--- src/rtl/ram_access_arbiter_pkg.sv ---
// Shared types for the RAM access arbiter: FSM states, requester IDs and
// RAM data-size codes, plus a small helper used by the round-robin pick.
package ram_access_arbiter_pkg;

  typedef enum logic [1:0] {
    IDLE    = 2'd0,
    ACCESS  = 2'd1,
    RELEASE = 2'd2
  } arbState_t;

  typedef enum logic {
    REQ_DATA  = 1'b0,
    REQ_FETCH = 1'b1
  } reqId_t;

  typedef enum logic [1:0] {
    SZ_BYTE = 2'b00,
    SZ_HALF = 2'b01,
    SZ_WORD = 2'b10
  } dataSize_t;

  // The requester that did not win last time.
  function automatic logic otherReq(input logic id);
    return (id == REQ_DATA) ? REQ_FETCH : REQ_DATA;
  endfunction

endpackage

--- src/rtl/ram_access_arbiter_rr_arb2.sv ---
// Two-requester round-robin pick (combinational). The last-grant history
// lives in the parent; until the first grant after reset, data wins ties.
module rr_arb2
  import ram_access_arbiter_pkg::*;
(
  input  logic dataReq,
  input  logic fetchReq,
  input  logic lastGrant,
  input  logic historyValid,
  output logic grantValid,
  output logic grantId
);

  // Single pending requester wins; on a tie alternate away from the last winner.
  always_comb begin
    grantValid = dataReq | fetchReq;
    grantId    = REQ_DATA;
    if (dataReq && fetchReq) begin
      grantId = historyValid ? otherReq(lastGrant) : REQ_DATA;
    end else if (fetchReq) begin
      grantId = REQ_FETCH;
    end
  end

endmodule

--- src/rtl/ram_access_arbiter.sv ---
// Shares the single RAM port between instruction fetch and data access,
// running the MFA/MFC handshake for the winner and returning a one-cycle ack.
// Optional feature: define RAM_TIMEOUT_EN to abort an access that sees no
// ramMFC within TIMEOUT cycles (ack plus busError); otherwise ACCESS waits forever.
module ram_access_arbiter
  import ram_access_arbiter_pkg::*;
#(
  parameter int ADDR_W  = 9,
  parameter int DATA_W  = 32,
  parameter int TIMEOUT = 15
) (
  input  logic              Clk,
  input  logic              reset,
  input  logic              ifReq,
  input  logic [ADDR_W-1:0] ifAddr,
  output logic              ifAck,
  output logic [DATA_W-1:0] ifData,
  input  logic              dReq,
  input  logic              dRW,
  input  logic [1:0]        dSize,
  input  logic [ADDR_W-1:0] dAddr,
  input  logic [DATA_W-1:0] dWData,
  output logic              dAck,
  output logic [DATA_W-1:0] dRData,
  output logic              busError,
  output logic              ramMFA,
  output logic              ramRW,
  output logic [1:0]        ramDataSize,
  output logic [ADDR_W-1:0] ramAddress,
  output logic [DATA_W-1:0] ramDataOut,
  input  logic [DATA_W-1:0] ramDataIn,
  input  logic              ramMFC
);

  arbState_t state;
  logic      lastGrant;
  logic      haveGranted;   // cleared by reset so data wins the first tie
  logic      grantOwner;    // requester currently holding the RAM port
  logic      grantValid;
  logic      grantId;

`ifdef RAM_TIMEOUT_EN
  localparam int CNT_W = $clog2(TIMEOUT) + 1;
  logic [CNT_W-1:0] timeoutCount;
`else
  // TIMEOUT only matters when the watchdog is compiled in.
  assign busError = 1'b0 & (TIMEOUT != 0);
`endif

  rr_arb2 uArb (
    .dataReq      (dReq),
    .fetchReq     (ifReq),
    .lastGrant    (lastGrant),
    .historyValid (haveGranted),
    .grantValid   (grantValid),
    .grantId      (grantId)
  );

  // Arbitration FSM with registered RAM-side outputs and ack/data returns.
  always_ff @(posedge Clk) begin
    if (reset) begin
      state       <= IDLE;
      lastGrant   <= REQ_DATA;
      haveGranted <= 1'b0;
      grantOwner  <= REQ_DATA;
      ramMFA      <= 1'b0;
      ramRW       <= 1'b0;
      ramDataSize <= 2'b00;
      ramAddress  <= '0;
      ramDataOut  <= '0;
      ifAck       <= 1'b0;
      dAck        <= 1'b0;
      ifData      <= '0;
      dRData      <= '0;
`ifdef RAM_TIMEOUT_EN
      busError     <= 1'b0;
      timeoutCount <= '0;
`endif
    end else begin
      ifAck <= 1'b0;
      dAck  <= 1'b0;
`ifdef RAM_TIMEOUT_EN
      busError <= 1'b0;
`endif
      case (state)
        IDLE: begin
          if (grantValid) begin
            lastGrant   <= grantId;
            haveGranted <= 1'b1;
            grantOwner  <= grantId;
            ramMFA      <= 1'b1;
            state       <= ACCESS;
`ifdef RAM_TIMEOUT_EN
            timeoutCount <= '0;
`endif
            if (grantId == REQ_FETCH) begin
              ramRW       <= 1'b1;
              ramDataSize <= SZ_WORD;
              ramAddress  <= ifAddr;
              ramDataOut  <= '0;
            end else begin
              ramRW       <= dRW;
              ramDataSize <= dSize;
              ramAddress  <= dAddr;
              ramDataOut  <= dWData;
            end
          end
        end
        ACCESS: begin
          if (ramMFC) begin
            ramMFA <= 1'b0;
            state  <= RELEASE;
            if (grantOwner == REQ_FETCH) begin
              ifAck  <= 1'b1;
              ifData <= ramDataIn;
            end else begin
              dAck   <= 1'b1;
              dRData <= ramRW ? ramDataIn : '0;
            end
          end
`ifdef RAM_TIMEOUT_EN
          else if (timeoutCount == CNT_W'(TIMEOUT - 1)) begin
            ramMFA   <= 1'b0;
            state    <= RELEASE;
            busError <= 1'b1;
            if (grantOwner == REQ_FETCH) begin
              ifAck  <= 1'b1;
              ifData <= '0;
            end else begin
              dAck   <= 1'b1;
              dRData <= '0;
            end
          end else begin
            timeoutCount <= timeoutCount + 1'b1;
          end
`endif
        end
        RELEASE: begin
          if (!ramMFC) begin
            state <= IDLE;
          end
        end
        default: state <= IDLE;
      endcase
    end
  end

endmodule

--- config.mk ---
export PLATFORM = ihp-sg13g2
export DESIGN_NAME = ram_access_arbiter
export DESIGN_NICKNAME = d
export VERILOG_FILES = /design/src/rtl/ram_access_arbiter_pkg.sv /design/src/rtl/ram_access_arbiter_rr_arb2.sv /design/src/rtl/ram_access_arbiter.sv
export SDC_FILE = /design/constraint.sdc
export NUM_CORES = 1
export LEC_CHECK = 0
export ABC_CLOCK_PERIOD_IN_PS = 1100
export BUFFER_PORTS_ARGS = -buffer_cell sg13g2_buf_2
export CAP_MARGIN = 25
export CORE_MARGIN = 30
export CORE_UTILIZATION = 35
export CTS_CLUSTER_SIZE = 6
export DETAILED_ROUTE_END_ITERATION = 8
export PLACE_DENSITY = 0.65
export SYNTH_ARGS = -nofsm -noshare
export SYNTH_HDL_FRONTEND = slang
export SYNTH_SLANG_ARGS = --single-unit
export TNS_END_PERCENT = 10
--- constraint.sdc ---
create_clock -name Clk -period 1.1 [get_ports Clk]
set_input_delay 0.275 -clock Clk [delete_from_list [all_inputs] [get_ports Clk]]
set_output_delay 0.275 -clock Clk [all_outputs]
set_load 0.02 [all_outputs]
# After elaboration in Yosys (flattened, before gate mapping)
# Cells that the tools add are included.
[word_totals]
inputBits = 90
out_inout_bits = 112
word_cells = 47
reg_bits = 115
[op_classes]
reduce_logical = 9
bitwise_logic = 4
muxes = 17
n_eq_ne = 5
[ops]
columns = ["cell", "count"]
rows = [
  ["$mux 32", 2],
  ["$reduce_and 3->1", 4],
  ["$mux 9", 1],
  ["$mux 1", 8],
  ["$mux 2", 4],
  ["$ne 2x2->1 const B", 3],
  ["$pmux 2 s3", 1],
  ["$not 1->1", 3],
  ["$reduce_or 3->1", 1],
  ["$eq 2x1->1 const B", 1],
  ["$eq 2x2->1 const B", 1],
  ["$logic_not 2->1", 1],
  ["$pmux 1 s2", 1],
  ["$reduce_and 2->1", 1],
  ["$reduce_bool 2->1", 1],
  ["$logic_and 1x1->1", 1],
  ["$or 1x1->1", 1],
]

# Logic depth before layout (Yosys ltp)
[depth]
word_depth = 4
depth_mapped = 7
depth_no_buf = 4

# By module
# A second synthesis with hierarchy kept.
[hier_totals]
cells_unflattened = 578
hier_area_um2 = 10345.7
[by_module_without_submodules]
columns = ["module", "cells_each", "area_each_um2", "seq_area_each_um2", "instances"]
rows = [
  ["ram_access_arbiter", 574, 10307.6, 5633.7, 1],
  ["rr_arb2", 4, 38.1, 0.0, 1],
]

# Worst setup path before layout
# No wires, ideal clock.
[synth_path]
path_kind = "input to register"
startpoint = "in ramMFC"
endpoint = "reg dRData[0]"
arrival_ps = 898
stages = 6
setup_time_ps = 128
path_buffers = 2
t_required_ps = 972
slack_ps = 74
path_cell_list = "nand3b_1 buf_4 nor4_2 buf_8 nand2_1 o21ai_1"
[synth_via]
elab_chain_len = 1
[synth_lines]
columns = ["element", "line_no", "source"]
rows = [
  ["start, declared", "ram_access_arbiter.sv:32", "input logic ramMFC"],
  ["$reduce_and 3->1 (no source line)", "n/a", ""],
  ["end signal, assigned", "ram_access_arbiter.sv:118", "dRData <= ramRW ? ramDataIn : '0;"],
  ["end, declared", "ram_access_arbiter.sv:24", "output logic [DATA_W-1:0] dRData,"],
]
# Every way passes these cells.
# A chain may end at the register's enable or synchronous reset.

# Worst setup path in the final report
[layout_path]
startpoint = "reg state[1]"
endpoint = "reg ifData[12]"
[layout_via]
elab_chain_len = 2
[layout_lines]
columns = ["element", "line_no", "source"]
rows = [
  ["start, declared", "ram_access_arbiter.sv:35", "arbState_t state;"],
  ["start signal, assigned", "ram_access_arbiter.sv:62", "state <= IDLE;"],
  ["start signal, assigned", "ram_access_arbiter.sv:92", "state <= ACCESS;"],
  ["start signal, assigned", "ram_access_arbiter.sv:112", "state <= RELEASE;"],
  ["$eq 2x1->1", "ram_access_arbiter.sv:85", "case (state)"],
  ["$reduce_and 3->1 (no source line)", "n/a", ""],
  ["end signal, assigned", "ram_access_arbiter.sv:115", "ifData <= ramDataIn;"],
  ["end, declared", "ram_access_arbiter.sv:17", "output logic [DATA_W-1:0] ifData,"],
]
# Every way passes these cells.

==> results.txt <==
initial antenna violation count: 0
gr usage total: 6.770%
largest family of logic cells by synthesized area: compound AO/OA/AOI/OAI gates
Wirelength per Cell: 27.16 microns
final instance area: 0.01353 sq mm
Final period util: 91.44%
Starting Density: 35.77%
Post-CTS Resized: 0
Netlist Area Pre-Place: 0.008727 sq mm
Clock Skew: 0.01667 ns
total CTS buffers: 49
layout cell share with drive strength beyond 1: 32.85%
clock share of power: 46.7%
post-synthesis sequential area ratio: 64.56%
Worst-path clk slew: 0.02 ns
VDD IR max: 58410 uV
IO buf count: 200
slowest CP cell: dfrbpq_1
setup TNS: 0 ns
DRT antenna net count: 0
critical path's largest stage delay: 0.20 ns
max-fanout violation count: 1
compound-gate portion of the synthesized area: 14.35%
Pwr per Cell Area: 955.0 mW/mm^2
depth of the worst hold-timing path: 3
Lkg Pwr: 775.8 nW
first-pass GRT wire length: 35200 microns
simple logic cell fraction of the synthesized area: 13.68%
Die Y: 217.9 microns
Final Setup Violations: 0
fin crit period: 1.006 ns
worst-path cell chain: nand3b_1 > buf_4 > buf_1 > nor2_2 > buf_8 > buf_8 > nand2_1 > a21oi_1
DRC Markers: 0
sequential power share: 46.2%
sw frac: 17.62%
reg2reg path depth: 8
GR Overflow Total: 0
Sequential cell area: 0.005634 sq mm
CP dominant cell by count: buf_8
max frequency: 0.9942 GHz
fin util: 55.44%
headroom to the max-slew limit: 92.82%
RSZ-0062 raised after global routing: no
Post-Synthesis Cells: 482
die area: 0.04748 sq mm
Iter 0 DRT Violations: 179
clock tree buffer depth: 3
placer congestion estimate: 0.5959
die width: 217.9 microns
detailed-placement wirelength estimate: 19810 microns
drt via density: 4.880
YS warnings: 1
Req. time, crit path: 1.34 ns
Yosys top cell by area: dfrbpq_1
top_reg_cell synth: dfrbpq_1
hold_buf cts: 0
Via Count: 4353
top-area cell type share of the netlist area: 64.56%
I/O pins: 202
failing checks: max-fanout violations
Rows: 41
final wirelength: 24230 microns
Critical Path Sink Type: register
fillers: 1381
area of the multi-input gates: 0.002469 sq mm
Int Pwr: 10.64 mW
Layout Cells excl Fill: 892
critical path data arrival time: 1.25 ns
share of synthesized area spent on multiplexers: 0%
critical path's top delay family: buffers and inverters
largest net degree at the start of global routing: 17
synth-to-layout area growth: 54.99%
dpl cell area: 0.01194 sq mm
status: complete, but fails checks
Final #Nets: 971
CP Class: register to register
Clock Root Buffer: buf_8
Final Hold Vio Count: 0
TritonCTS clock tree: done
Post-synth top cells: dfrbpq_1 (115), nand2_1 (106), a21oi_1 (47), inv_1 (47), nor2_1 (37)
dominant cells by area after synthesis: dfrbpq_1 (65%), nand2_1 (8.8%), a21oi_1 (4.9%)
Netlist cell types: 26
Critical Path Stages: 8
worst hold slack: 0.07142 ns
num tapcells: 0
post-synthesis xor/xnor area fraction: 0.1663%
hold crit path type: input pin to register
Placed Cells: 830
Startpoint Class: register
H-tree Lvls: 5
DR pass1 iterations: 4
Avg Inst Size Synth: 18.11 sq um
crit path buf inv count: 4
Yosys reg bits: 115
total core area: 0.02440 sq mm
crit-path max FO: 8
max_cap viols: 0
worst-skew pair later-pin latency: 0.38 ns
Comb power frac: 7.0%
Switch Pwr: 2.276 mW
number of global-route vias before repair: 4735
Sink Count: 115
slew of the pin with the lowest slew margin: 0.1801 ns
setup bufs post-CTS: 0
count leader, synth: dfrbpq_1
number of inserted diodes: 0
Pins Over Slew Limit: 0
[cells by family (layout without fill, tap and decap cells)]
kind of cell | Yosys count | in the layout
buffers and inverters | 83 | 379
AO/OA/AOI/OAI | 124 | 124
AND/OR/NAND/NOR | 157 | 157
flip-flops | 115 | 115
XOR/XNOR | 1 | 1
other | 2 | 116
[metrics by stage]
| step | power [mW] | worst slack (ns) |
|---|---|---|
| 2_1_floorplan | 6.426 | 0.07410 |
| 3_3_place_gp | 6.911 | -0.03121 |
| 3_5_place_dp | 6.918 | -0.05954 |
| 4_1_cts | 12.98 | 0.02055 |
| 5_1_grt | 13.37 | 0.01021 |
| 6_report | 12.92 | 0.09416 |
[layout by cell type, fill, tap and decap left out]
master and n:
a21o_1 1, a21oi_1 47, a21oi_2 1, a221oi_1 11, a22oi_1 33, and3_1 1
buf_1 31, buf_16 17, buf_2 214, buf_4 3, buf_8 54, dfrbpq_1 115
inv_1 60, nand2_1 106, nand2b_1 2, nand2b_2 1, nand3_1 2, nand3b_1 3
nor2_1 37, nor2_2 1, nor2b_1 1, nor3_1 1, nor4_2 1, o21ai_1 31
or2_2 1, tiehi 115, tielo 1, xnor2_1 1
[power by group through the flow]
stage	clock network (mW)	registers (mW)	logic, mW
2_1_floorplan	0	6.09	0.332
3_3_place_gp	0	6.01	0.901
3_5_place_dp	0	6.01	0.905
4_1_cts	6.10	5.97	0.908
5_1_grt	6.39	5.98	0.996
6_report	6.04	5.97	0.909
[final timing paths]
path                  from          to  slack [ns]
max               state[1]  ifData[12]        0.09
min          ramDataIn[11]  dRData[11]        0.07
max reg2reg       state[1]  ifData[12]        0.09
min reg2reg     dRData[28]  dRData[28]        0.30
[worst reg2reg max path, stage by stage (launching register included)]
cell and delay, ns:
dfrbpq_1 0.20, nand3b_1 0.12, buf_4 0.10, buf_1 0.07
nor2_2 0.06, buf_8 0.10, buf_8 0.08, nand2_1 0.07
a21oi_1 0.08
[per-layer routing]
| layer | vias to the layer above | routed length, microns | track usage (%) |
|---|---|---|---|
| Metal1 | 2382 | - | - |
| Metal3 | 35 | 11870 | 12.14 |
| Metal4 | 0 | 186 | 0 |
| Metal5 | - | 0 | 0 |
| Metal2 | 1936 | 12180 | 15.22 |
[final cells by class]
cell class	instances	area share, %
tie	116	6.224
clock inverter	13	0.5231
sequential	115	41.65
inverter	47	1.891
multi-input combinational	282	18.26
timing repair buffer	270	20.34
clock buffer	49	11.12
[state kept, by name, summed over array words and instances, names as in the netlist]
register,flops
ramRW,1
ramDataSize,2
grantOwner,1
state,2
ramAddress,9
ramDataOut,32
haveGranted,1
dRData,32
dAck,1
ramMFA,1
ifAck,1
ifData,32
No activity file was read; power rests on OpenSTA's default activity.
